## config.mk

```make
export PLATFORM = asap7
export DESIGN_NAME = uart_frame_buffer
export DESIGN_NICKNAME = d
export VERILOG_FILES = /design/src/rtl/uart_frame_buffer.sv
export SDC_FILE = /design/constraint.sdc
export NUM_CORES = 1
export LEC_CHECK = 0
export BUFFER_PORTS_ARGS = -buffer_cell BUFx4_ASAP7_75t_R
export CAP_MARGIN = 20
export CORE_AREA = 1.2 1.2 14.5 13.4
export CORNER = BC
export CTS_CLUSTER_SIZE = 28
export DETAILED_ROUTE_END_ITERATION = 6
export DIE_AREA = 0 0 15.7 14.6
export PLACE_DENSITY = 0.76
export SYNTH_ARGS = -nofsm -noshare
export SYNTH_HDL_FRONTEND = slang
export SYNTH_SLANG_ARGS = --single-unit
```

## constraint.sdc

```tcl
# times in ps, capacitances in fF
create_clock -name clk -period 220 [get_ports clk]
set_input_delay 11 -clock clk [delete_from_list [all_inputs] [get_ports clk]]
set_output_delay 11 -clock clk [all_outputs]
set_load 3 [all_outputs]
```

## src/rtl/uart_frame_buffer.sv

```systemverilog
// uart_frame_buffer: ping-pong receive frame buffer between a UART receiver
// and a consumer. Two banks of DEPTH words alternate: one fills while the
// oldest completed frame is exposed for random-access reads until acked.
// Optional feature macro: RBUF_TIMEOUT_EN closes a partial frame after
// TIMEOUT_CYCLES idle cycles.
module uart_frame_buffer #(
    parameter int WIDTH = 8,
    parameter int DEPTH = 6
`ifdef RBUF_TIMEOUT_EN
    ,
    parameter int TIMEOUT_CYCLES = 1000
`endif
) (
    input  logic                     clk,
    input  logic                     reset,
    input  logic                     wr,
    input  logic [WIDTH-1:0]         w_data,
    input  logic [$clog2(DEPTH)-1:0] address,
    input  logic                     ack,
    output logic [WIDTH-1:0]         r_data,
    output logic                     frame_ready,
    output logic [$clog2(DEPTH):0]   frame_len,
    output logic [$clog2(DEPTH):0]   fill_level,
    output logic                     overflow
);
    localparam int AW = $clog2(DEPTH);
    localparam logic [AW-1:0] LAST_PTR = AW'(DEPTH - 1);
    localparam logic [AW:0]   FULL_LEN = (AW + 1)'(DEPTH);

    logic [WIDTH-1:0] mem_r [2][DEPTH];
    logic             wbank_r;
    logic             rbank_r;
    logic [AW-1:0]    w_ptr_r;
    logic [1:0]       nfull_r;
    logic [AW:0]      len_r [2];
    logic             overflow_r;

    logic             ack_eff_s;
    logic             accept_s;
    logic             drop_s;
    logic             wr_close_s;
    logic             to_close_s;
    logic             close_s;
    logic [AW:0]      close_len_s;

    // Acceptance: an ack frees its bank first, so a write arriving with it
    // lands in the freed bank instead of being dropped.
    always_comb begin
        ack_eff_s   = ack && (nfull_r != 2'd0);
        accept_s    = wr && ((nfull_r != 2'd2) || ack_eff_s);
        drop_s      = wr && !accept_s;
        wr_close_s  = accept_s && (w_ptr_r == LAST_PTR);
        close_s     = wr_close_s || to_close_s;
        if (wr_close_s) begin
            close_len_s = FULL_LEN;
        end else begin
            close_len_s = {1'b0, w_ptr_r};
        end
    end

`ifdef RBUF_TIMEOUT_EN
    localparam int CW = $clog2(TIMEOUT_CYCLES + 1);
    localparam logic [CW-1:0] IDLE_LAST = CW'(TIMEOUT_CYCLES - 1);

    logic [CW-1:0] idle_cnt_r;

    // Timeout fires only on a non-empty partial frame while a bank is free.
    always_comb begin
        to_close_s = !wr && (w_ptr_r != {AW{1'b0}}) && (nfull_r != 2'd2)
                     && (idle_cnt_r == IDLE_LAST);
    end

    // Idle counter: cleared by any write or an empty partial frame, held while both banks are full.
    always_ff @(posedge clk) begin
        if (reset) begin
            idle_cnt_r <= {CW{1'b0}};
        end else if (wr || (w_ptr_r == {AW{1'b0}}) || to_close_s) begin
            idle_cnt_r <= {CW{1'b0}};
        end else if (nfull_r == 2'd2) begin
            idle_cnt_r <= idle_cnt_r;
        end else begin
            idle_cnt_r <= idle_cnt_r + CW'(1);
        end
    end
`else
    // Without the timeout feature frames close only when DEPTH words arrive.
    always_comb begin
        to_close_s = 1'b0;
    end
`endif

    // Bank storage; contents survive reset because reads are gated by frame state.
    always_ff @(posedge clk) begin
        if (!reset && accept_s) begin
            mem_r[wbank_r][w_ptr_r] <= w_data;
        end
    end

    // Control state: write pointer, bank selects, full-bank count, lengths, overflow flag.
    always_ff @(posedge clk) begin
        if (reset) begin
            wbank_r    <= 1'b0;
            rbank_r    <= 1'b0;
            w_ptr_r    <= {AW{1'b0}};
            nfull_r    <= 2'd0;
            overflow_r <= 1'b0;
            len_r[0]   <= {(AW + 1){1'b0}};
            len_r[1]   <= {(AW + 1){1'b0}};
        end else begin
            if (close_s) begin
                w_ptr_r        <= {AW{1'b0}};
                len_r[wbank_r] <= close_len_s;
                wbank_r        <= ~wbank_r;
            end else if (accept_s) begin
                w_ptr_r <= w_ptr_r + AW'(1);
            end
            if (ack_eff_s) begin
                rbank_r <= ~rbank_r;
            end
            nfull_r <= nfull_r + {1'b0, close_s} - {1'b0, ack_eff_s};
            if (ack_eff_s) begin
                overflow_r <= 1'b0;
            end else if (drop_s) begin
                overflow_r <= 1'b1;
            end
        end
    end

    // Read side: expose the oldest completed frame, zero outside its valid words.
    always_comb begin
        frame_ready = (nfull_r != 2'd0);
        fill_level  = {1'b0, w_ptr_r};
        overflow    = overflow_r;
        if (frame_ready) begin
            frame_len = len_r[rbank_r];
        end else begin
            frame_len = {(AW + 1){1'b0}};
        end
        if (frame_ready && ({1'b0, address} < frame_len)) begin
            r_data = mem_r[rbank_r][address];
        end else begin
            r_data = {WIDTH{1'b0}};
        end
    end

endmodule

```

==> results of run 1 <==
==> path summary, 6_finish.rpt <==
kind	to	slack, ps	depth (start not counted)	startpoint
worst max-delay path	r_data[4]	-40	6	register
worst min-delay path	overflow	4	5	wr
worst max register to register	mem_r[1][3]	9	5	nfull_r[1]
worst min register to register	len_r[1][1]	36	1	len_r[1][1]
==> flip-flops by register name, summed over array words and instances, names as in the netlist, named ones only <==
| name | flops |
|---|---|
| nfull_r | 2 |
| w_ptr_r | 3 |
| wbank_r | 1 |
| overflow | 1 |
| len_r | 6 |
| rbank_r | 1 |
| mem_r | 96 |
==> through the flow <==
step	power [W]	util	hold slack, ps
finish	0.00182	0.542	4.46
global route	0.00187	0.542	2.40
floorplan	0.00141	-	14.6
CTS	0.00183	0.541	2.51
global placement	0.00145	0.514	31.8
detailed placement	0.00145	0.514	32.1
==> power by group through the flow <==
stage	clock, W	sequential, W	combinational [W]
2_1_floorplan	0	0.00102	0.000395
3_3_place_gp	0	0.00103	0.000421
3_5_place_dp	0	0.00103	0.000423
4_1_cts	0.000394	0.000997	0.000436
5_1_grt	0.000413	0.00100	0.000455
6_report	0.000390	0.000996	0.000438
==> cells in the mapped netlist <==
library cell | instances | area, µm²
AO21x1 | 66 | 5.77
AND4x1 | 4 | 0.408
INVx1 | 38 | 1.66
OA31x2 | 1 | 0.219
OR5x1 | 5 | 0.583
XNOR2x2 | 4 | 0.642
AND3x1 | 6 | 0.525
NAND2x2 | 1 | 0.146
AND5x2 | 1 | 0.292
NAND2x1 | 86 | 7.52
BUFx2 | 26 | 1.90
AND2x2 | 35 | 3.06
OA21x2 | 60 | 6.12
OR4x1 | 1 | 0.102
OA211x2 | 28 | 3.27
OR2x2 | 9 | 0.787
BUFx4f | 1 | 0.117
OR4x2 | 2 | 0.233
OR3x1 | 10 | 0.875
AO32x1 | 8 | 0.933
AO31x2 | 1 | 0.233
BUFx3 | 9 | 0.787
TIELOx1 | 1 | 0.0437
OAI21x1 | 12 | 1.40
MAJx2 | 2 | 0.262
NOR2x1 | 42 | 3.67
DFFHQNx1 | 111 | 32.4
AOI22x1 | 8 | 1.17
AOI21x1 | 3 | 0.350
BUFx6f | 23 | 3.35
NAND3x1 | 1 | 0.160
AND5x1 | 1 | 0.117
INVx2 | 4 | 0.233
==> what timing repair did <==
action,4_1_cts,5_1_grt
hold buffers,26,0
gates cloned,1,1
setup buffers,3,0
endpoints found under the setup margin,8,8
pin swaps,12,1
hold endpoints to repair,104,0
gates resized for setup,19,0
==> critical path, stage by stage, from the launching register on <==
cell	delay (ps)
DFFHQNx2	59
BUFx4	37
OA211x2	27
OR3x1	22
AO32x1	23
AND2x2	17
BUFx6f	13
==> cell type report <==
| class | instances | area [µm²] | share of cell area |
|---|---|---|---|
| clock buffer | 14 | 1.37 | 0.0161 |
| clock inverter | 2 | 0.175 | 0.00205 |
| inverter | 42 | 1.91 | 0.0224 |
| multi-input combinational | 397 | 38.9 | 0.456 |
| sequential | 111 | 32.4 | 0.380 |
| tap | 88 | 2.57 | 0.0301 |
| tie | 2 | 0.0875 | 0.00103 |
| timing repair buffer | 81 | 7.81 | 0.0918 |
==> logic make-up after synthesis <==
group	Yosys count
and+or+nand+nor	204
AOI/OAI and AO/OA	187
DFF	111
buffers and inverters	101
xor gates and xnor gates	4
adders and majority gates	2
other	1
==> per-layer routing <==
metal | routed length [µm] | global-route usage | part of all wire
M3 | 722 | 0.161 | 0.48
M4 | 154 | 0.0254 | 0.10
M6 | 0 | 0 | 0
M7 | 0 | 0 | 0
M5 | 41 | 0.0211 | 0.027
M2 | 599 | 0.192 | 0.39
==> results.yml, run 1 <==
synthesis:
  yosys.area_share.simple: 0.233
  synth_fa_ha_area_frac: 0.00331
  yosysUniqueCellTypes: 33
  netlist_instances: 610
  synth_xor_xnor_area_share: 0.00809
  synth_comb_area_leader: "compound AO/OA/AOI/OAI gates"
  ys_seq_area_frac: 0.408
  mappedNetlistArea_um2: 79.3
  ys_warn_count: 1
  synth_compound_area_frac: 0.245
  synth.ff_latch_count: 111
  synthesis.area_per_instance_um2: 0.130
placement:
  globalplace.congestion: 0.577
  placed_cells: 690
  io_buffer_count: 30
  detailed_place_hpwl_um: 1030
  pre_cts_ws_ps: 12.2
  dpl-instance-area_um2: 80.8
clock_network:
  clock-root-buffer: "BUFx4"
  buffer_depth_of_the_longest_clock_path: 2
  cts.htree.levels: 3
  clock-sinks: 111
  cts.clk_slew.worst_paths_ps: 23
  tritoncts.num_buffers: 9
  clkLatencyLatePin_ps: 51
  cts_tree: "built"
run_status:
  status: "complete, but fails checks"
  violations: "negative setup slack"
timing:
  period_minus_slack_ps: 260
  relative_slew_slack: 0.785
  setup_repair_after_global_routing_missed_its_margin: "true"
  tightestPinTransition_ps: 68.8
  report.final.setup_viol: 8
  final.period_utilization: 1.18
  final.setup.worst_slack_ps: -40.1
  skew_ps: 3.78
  slew_violations: 0
  final-hold-violation-count: 0
  timing.fmax_ghz: 3.84
  setup-tns-final_ps: -307
power_and_ir_drop:
  powerDensity_mw_per_mm2: 21400
  fraction_of_power_consumed_by_the_clock_network: 0.214
  p_seq_frac: 0.546
  pwr-share-comb: 0.240
  max-vdd-ir-drop_mv: 5.91
  internal_power_w: 0.00133
  power.switching_w: 0.000490
  p_leak_nw: 57.1
  switching_share: 0.269
worst_setup_path:
  cp_data_arrival_time_ps: 249
  critPathKind: "reg -> out"
  critical_path_peak_fanout: 19
  critical_path_required_ps: 209
  worstSetupEndpointType: "primary output"
  worst_setup_path_start_kind: "register"
layout:
  most_frequent_standard_cell_in_the_layout_excluding_fill_and_tap_cells: "DFFHQNx1"
  instances_no_fill: 737
  antenna_fix_cells: 0
  fin_area_um2: 85.2
  drive_above_1_share: 0.381
  synthToLayoutAreaGrowth_pct: 7.37
  layout.cells.most_common_list: "DFFHQNx1, NAND2x1, AO21x1"
  fillerInstances: 804
  num-nets-final: 659
floorplan:
  floorplan_core_area_um2: 157
  die_w_um: 15.7
  row_count: 44
  design.die.area_um2: 229
  io_pins: 33
  initial_utilization: 0.505
  die_span_in_y_um: 14.6
job:
  max_cap_violations: 0
global_route:
  globalRouteOverflowTotal: 0
  global_route_wire_length_before_repair_um: 2380
  grt_start_max_net_pins: 40
  first_global_vias: 4759
  globalRouteTotalUtil: 0.0822
routing:
  antenna_left: 0
  detail_route.drc_violations: 0
  iteration_0_drc_markers: 134
  detail_route.first_pass.iterations: 4
  routed_wirelength_um: 1520
  via_count_of_the_routed_design: 5252
  routedWlPerCell_um: 2.06
  vias_per_cell: 7.13
hold_path:
  worst_hold_path_type: "in -> reg"
(Power assumes the default switching activity.)
==> run 2, diff against run 1 <==
--- a/config.mk
+++ b/config.mk
@@ -13,6 +13,7 @@
 export DETAILED_ROUTE_END_ITERATION = 6
 export DIE_AREA = 0 0 15.7 14.6
 export PLACE_DENSITY = 0.76
+export REMOVE_ABC_BUFFERS = 1
 export SYNTH_ARGS = -nofsm -noshare
 export SYNTH_HDL_FRONTEND = slang
 export SYNTH_SLANG_ARGS = --single-unit
==> run 2 against run 1 <==
Compared with the run above: the run still ends with negative setup slack unresolved; fmax increased by 0.21%; sequential share of layout area decreased by 0.51 points; design area increased by 1.4%; sequential power about the same; first-iteration DRC count increased by 16%; worst hold slack about the same; via count increased by 2.7%; critical path type unchanged.
==> results.yml, run 2 (synthesis gave the netlist of run 1 again) <==
timing:
  final-hold-violation-count: 0
  period_minus_slack_ps: 260
  timing.fmax_ghz: 3.85
  relative_slew_slack: 0.775
  report.final.setup_viol: 8
  final.setup.worst_slack_ps: -39.6
  slew_violations: 0
  setup_repair_after_global_routing_missed_its_margin: "true"
  tightestPinTransition_ps: 72.1
  final.period_utilization: 1.18
  skew_ps: 3.70
  hold_slack_ps: 4.44
floorplan:
  design.die.area_um2: 229
  die_w_um: 15.7
  initial_utilization: 0.505
  row_count: 44
  die_span_in_y_um: 14.6
  floorplan_core_area_um2: 157
  io_pins: 33
hold_path:
  holdCritStartpoint: "ack"
  worst_hold_path_type: "in -> reg"
global_route:
  global_route_wire_length_before_repair_um: 2440
  grt_util_m4: 0.0201
  globalRouteTotalUtil: 0.0837
  globalRouteOverflowTotal: 0
  global_route.peak_usage_layer: "M2"
  grt_use_m2: 0.200
  first_global_vias: 4863
  grt_start_max_net_pins: 22
  m3_usage: 0.162
layout:
  synthToLayoutAreaGrowth_pct: 8.88
  flip_flop_count_of_the_largest_register_all_copies_and_words_added: 96
  largest_register_by_flop_count: "mem_r"
  most_frequent_standard_cell_in_the_layout_excluding_fill_and_tap_cells: "DFFHQNx1"
  antenna_fix_cells: 0
  drive_above_1_share: 0.383
  largestRegisters: "mem_r: 96 flops, len_r: 6 flops, w_ptr_r: 3 flops"
  fin_area_um2: 86.4
  num-nets-final: 659
  layout.cells.most_common_list: "DFFHQNx1, NAND2x1, AO21x1"
worst_setup_path:
  reg2reg_to: "mem_r[0][8]"
  worst-r2r-cell-count: 6
  r2r_setup_slack_ps: 12
  critical_path_peak_fanout: 5
  worst_setup_path_endpoint: "r_data[1]"
  critical_path_required_ps: 209
  worstSetupEndpointType: "primary output"
  cp_data_arrival_time_ps: 249
  worst_setup_path_start_kind: "register"
  reg2reg_start: "nfull_r[0]"
  critPathKind: "reg -> out"
routing:
  iteration_0_drc_markers: 156
  vias_per_cell: 7.33
  detail_route.first_pass.iterations: 4
  via_count_of_the_routed_design: 5395
  routedWlPerCell_um: 2.08
  routed_wirelength_um: 1530
  antenna_left: 0
  detail_route.drc_violations: 0
clock_network:
  clock-sinks: 111
  clock-root-buffer: "BUFx4"
  cts.htree.levels: 3
  tritoncts.num_buffers: 9
  cts.clk_slew.worst_paths_ps: 22
  cts_tree: "built"
  buffer_depth_of_the_longest_clock_path: 2
  clkLatencyLatePin_ps: 50
run_status:
  violations: "negative setup slack"
  status: "complete, but fails checks"
placement:
  io_buffer_count: 30
  globalplace.congestion: 0.555
  dpl-instance-area_um2: 80.8
  detailed_place_hpwl_um: 1000
job:
  max_cap_violations: 0
power_and_ir_drop:
  max-vdd-ir-drop_mv: 5.15
  powerDensity_mw_per_mm2: 22200
  p_leak_nw: 59.1
## run 2: worst min-delay path by stage
stage	cells after the start	to
floorplan	1	overflow
global placement	2	overflow
detailed placement	2	overflow
CTS	4	rbank_r
global route	4	mem_r[1][22]
finish	4	rbank_r
## run 2: what timing repair did
item | in CTS | in global routing
hold endpoints to repair | 104 | 0
gates cloned | 3 | 0
setup buffers | 1 | 0
endpoints found under the setup margin | 8 | 8
hold buffers | 26 | 0
pin swaps | 20 | 2
resized for setup | 35 | 0
## run 2: critical path, stage by stage (launching register included)
cell and delay (ps):
DFFHQNx2 51, BUFx6f 20, BUFx6f 16, NAND2x1 6, OA211x2 26, OR3x1 22, AO32x1 23, AND2x2 17
BUFx6f 13
## run 2: final cells by class
type                            count  area (µm²)
Multi-Input combinational cell    397        39.1
Timing Repair Buffer               81        8.22
Clock buffer                       14        1.97
Sequential cell                   111        32.4
Clock inverter                      1      0.0729
Inverter                           42        1.90
Tie cell                            2      0.0875
Fill cell                         772        70.8
Tap cell                           88        2.57
## run 2: report_power, final
part | internal (W) | total (W) | leakage (nW) | switching [W]
Clock | 0.000234 | 0.000481 | 1.73 | 0.000247
Sequential | 0.000919 | 0.000998 | 15.5 | 0.0000796
Combinational | 0.000272 | 0.000440 | 41.8 | 0.000168
## run 2: stage by stage
stage / util / setup WS (ps) / cells / setup TNS, ps / total power, W
2_1_floorplan: - / -156 / 552 / -1257 / 0.00138
3_3_place_gp: 0.514 / 9.85 / 691 / 0 / 0.00145
3_5_place_dp: 0.514 / 6.83 / 691 / 0 / 0.00145
4_1_cts: 0.549 / -38.8 / 736 / -300 / 0.00192
5_1_grt: 0.549 / -47.4 / 736 / -368 / 0.00196
6_report: 0.549 / -39.6 / 736 / -308 / 0.00192
## run 2: per-layer routing
metal  up-vias  share of wire  wire, µm
M1        2091              -         -
M2        2960           0.41       624
M3         308           0.47       717
M4          36          0.098       151
M5           0          0.026        40
M6           0              0         0
M7           -              0         0
==> run 3, diff against run 2 <==
==> constraint.sdc (replaced) <==
# times in ps, capacitances in fF
create_clock -name clk -period 290 [get_ports clk]
set_input_delay 14.5 -clock clk [delete_from_list [all_inputs] [get_ports clk]]
set_output_delay 14.5 -clock clk [all_outputs]
set_load 3 [all_outputs]
==> run 3 against run 2 <==
Compared with the run above: the run now ends clean; sequential power down 24%; clock-buffer cell count is the same; clock skew shrank 0.31 ps; clock power down 19%; register-to-register slack better by 44 ps; via count shrank 3.6%; die area did not move; non-clock buffer count decreased by 33; wire length down 5.3%; first-iteration DRC count decreased by 43%; combinational power is 27% lower; largest power group unchanged.
==> results.yml, run 3 (synthesis gave the netlist of run 1 again) <==
layout:
  largest_register_by_flop_count: "mem_r"
  largestRegisters: "mem_r: 96 flops, len_r: 6 flops, w_ptr_r: 3 flops"
  most_frequent_standard_cell_in_the_layout_excluding_fill_and_tap_cells: "DFFHQNx1"
  antenna_fix_cells: 0
  seq_area_um2: 32.4
  multi_input_area_um2: 38.9
  drive_above_1_share: 0.346
  num-nets-final: 626
  synthToLayoutAreaGrowth_pct: 4.15
  layout.cells.most_common_list: "DFFHQNx1, NAND2x1, AO21x1"
  fillerInstances: 779
  flip_flop_count_of_the_largest_register_all_copies_and_words_added: 96
floorplan:
  die_w_um: 15.7
  row_count: 44
  design.die.area_um2: 229
  floorplan_core_area_um2: 157
  initial_utilization: 0.505
  io_pins: 33
  die_span_in_y_um: 14.6
worst_setup_path:
  critical_path_required_ps: 276
  critPathMaxStageDelay_ps: 58
  cpLargestDelayFamily: "flip-flops"
  reg2reg_start: "nfull_r[1]"
  critical_path_peak_fanout: 56
  worst_setup_path_start_kind: "register"
  cp_data_arrival_time_ps: 266
  reg2reg_to: "mem_r[1][16]"
  critical_path.slowest_cell: "DFFHQNx2"
  worst-r2r-cell-count: 5
  cp_cell_sequence: "BUFx10 -> NAND2x1 -> OA211x2 -> OR3x1 -> AO32x1 -> AND2x2 -> BUFx4"
  r2r_setup_slack_ps: 56
  worstSetupEndpointType: "primary output"
  critPathKind: "reg -> out"
  crit_buf_inv: 2
job:
  max_cap_violations: 0
clock_network:
  cts_tree: "built"
  clock-root-buffer: "BUFx4"
  buffer_depth_of_the_longest_clock_path: 2
  clock-sinks: 111
  tritoncts.num_buffers: 9
  cts.htree.levels: 3
  cts.clk_slew.worst_paths_ps: 23
  clkLatencyLatePin_ps: 51
  cts.repair_timing.setup_buffer_count: 0
power_and_ir_drop:
  power.switching_w: 0.000379
  fraction_of_power_consumed_by_the_clock_network: 0.265
  p_seq_frac: 0.517
  max-vdd-ir-drop_mv: 4.80
  powerDensity_mw_per_mm2: 17800
  p_leak_nw: 53.4
  power.total_w: 0.00147
  switching_share: 0.258
  internal_power_w: 0.00109
  pwr-share-comb: 0.219
timing:
  tightestPinTransition_ps: 119
  report.final.setup_viol: 0
  setup_repair_after_global_routing_missed_its_margin: "false"
  hold_slack_ps: 1.17
  skew_ps: 3.39
  timing.fmax_ghz: 3.56
  period_minus_slack_ps: 281
  final.period_utilization: 0.968
  relative_slew_slack: 0.628
  setup-tns-final_ps: 0
  final-hold-violation-count: 0
  slew_violations: 0
routing:
  detail_route.drc_violations: 0
  detail_route.first_pass.iterations: 2
  via_count_of_the_routed_design: 5201
  vias_per_cell: 7.39
  routedWlPerCell_um: 2.06
  antenna_left: 0
  iteration_0_drc_markers: 89
  routed_wirelength_um: 1450
hold_path:
  worst_hold_path_type: "in -> reg"
  min_delay_worst_endpoint: "mem_r[1][34]"
  holdCritStartpoint: "w_data[2]"
  worst_hold_path.num_cells: 3
global_route:
  grt_start_max_net_pins: 57
  grt_util_m4: 0.0187
  global_route.peak_usage_layer: "M2"
  m3_usage: 0.150
  grt_use_m2: 0.192
  globalRouteTotalUtil: 0.0791
  globalRouteOverflowTotal: 0
  first_global_vias: 4698
  global_route_wire_length_before_repair_um: 2330
placement:
  globalplace.congestion: 0.558
  detailed_place_hpwl_um: 970
  io_buffer_count: 30
run_status:
  status: "complete, no violations"
==> run 3: cell types whose count changed in the layout (fill, tap and decap cells not counted), moves of 3 or more <==
cell,previous run,this run
BUFx3,16,3
BUFx2,28,15
AND2x4,3,0
BUFx6f,14,0
AND2x2,32,35
BUFx4,31,39
==> run 3: area by class of cell <==
| type | count | share of cell area |
|---|---|---|
| Clock buffer | 14 | 0.0254 |
| Tap cell | 88 | 0.0311 |
| Timing Repair Buffer | 48 | 0.0551 |
| Multi-Input combinational cell | 397 | 0.470 |
| Clock inverter | 2 | 0.00212 |
| Sequential cell | 111 | 0.392 |
| Inverter | 42 | 0.0229 |
| Tie cell | 2 | 0.00106 |
==> run 3: how the worst max path moves through the flow <==
stage / end / slack (ps) / depth (start not counted)
finish: r_data[3] / 9 / 7
global placement: r_data[0] / 60 / 7
detailed placement: r_data[3] / 60 / 7
CTS: r_data[3] / 2 / 7
floorplan: r_data[6] / -90 / 5
global route: r_data[7] / 2 / 6
==> run 3: power groups by stage <==
stage               Clock [W]  Sequential [W]  Combinational (W)
floorplan                   0        0.000775           0.000276
finish               0.000388        0.000759           0.000321
detailed placement          0        0.000782           0.000315
CTS                  0.000390        0.000758           0.000320
global route         0.000404        0.000763           0.000335
global placement            0        0.000782           0.000312
==> run 3: worst min-delay path, delay by kind of cell <==
kind / cells / cell delay (ps)
buf+inv: 2 / 33
compound gates: 1 / 18
==> run 3: per-layer routing <==
| metal | vias up | wire [µm] |
|---|---|---|
| M7 | - | 0 |
| M6 | 0 | 0 |
| M5 | 0 | 37 |
| M4 | 39 | 117 |
| M3 | 259 | 687 |
| M2 | 2877 | 611 |
| M1 | 2026 | - |
==> run 3: timing repair <==
item / CTS / global route
resized for setup: 0 / 3
hold buffers: 13 / 1
endpoints found under the hold margin: 104 / 1
endpoints found under the setup margin: 0 / 8
==> run 3: stage by stage <==
stage	cells	setup WS [ps]	area, µm²	util
2_1_floorplan	552	-89.7	73.2	-
3_3_place_gp	674	60.1	79.2	0.504
3_5_place_dp	674	60.3	79.2	0.504
4_1_cts	703	2.04	82.5	0.525
5_1_grt	704	1.94	82.6	0.526
6_report	704	9.30	82.6	0.526
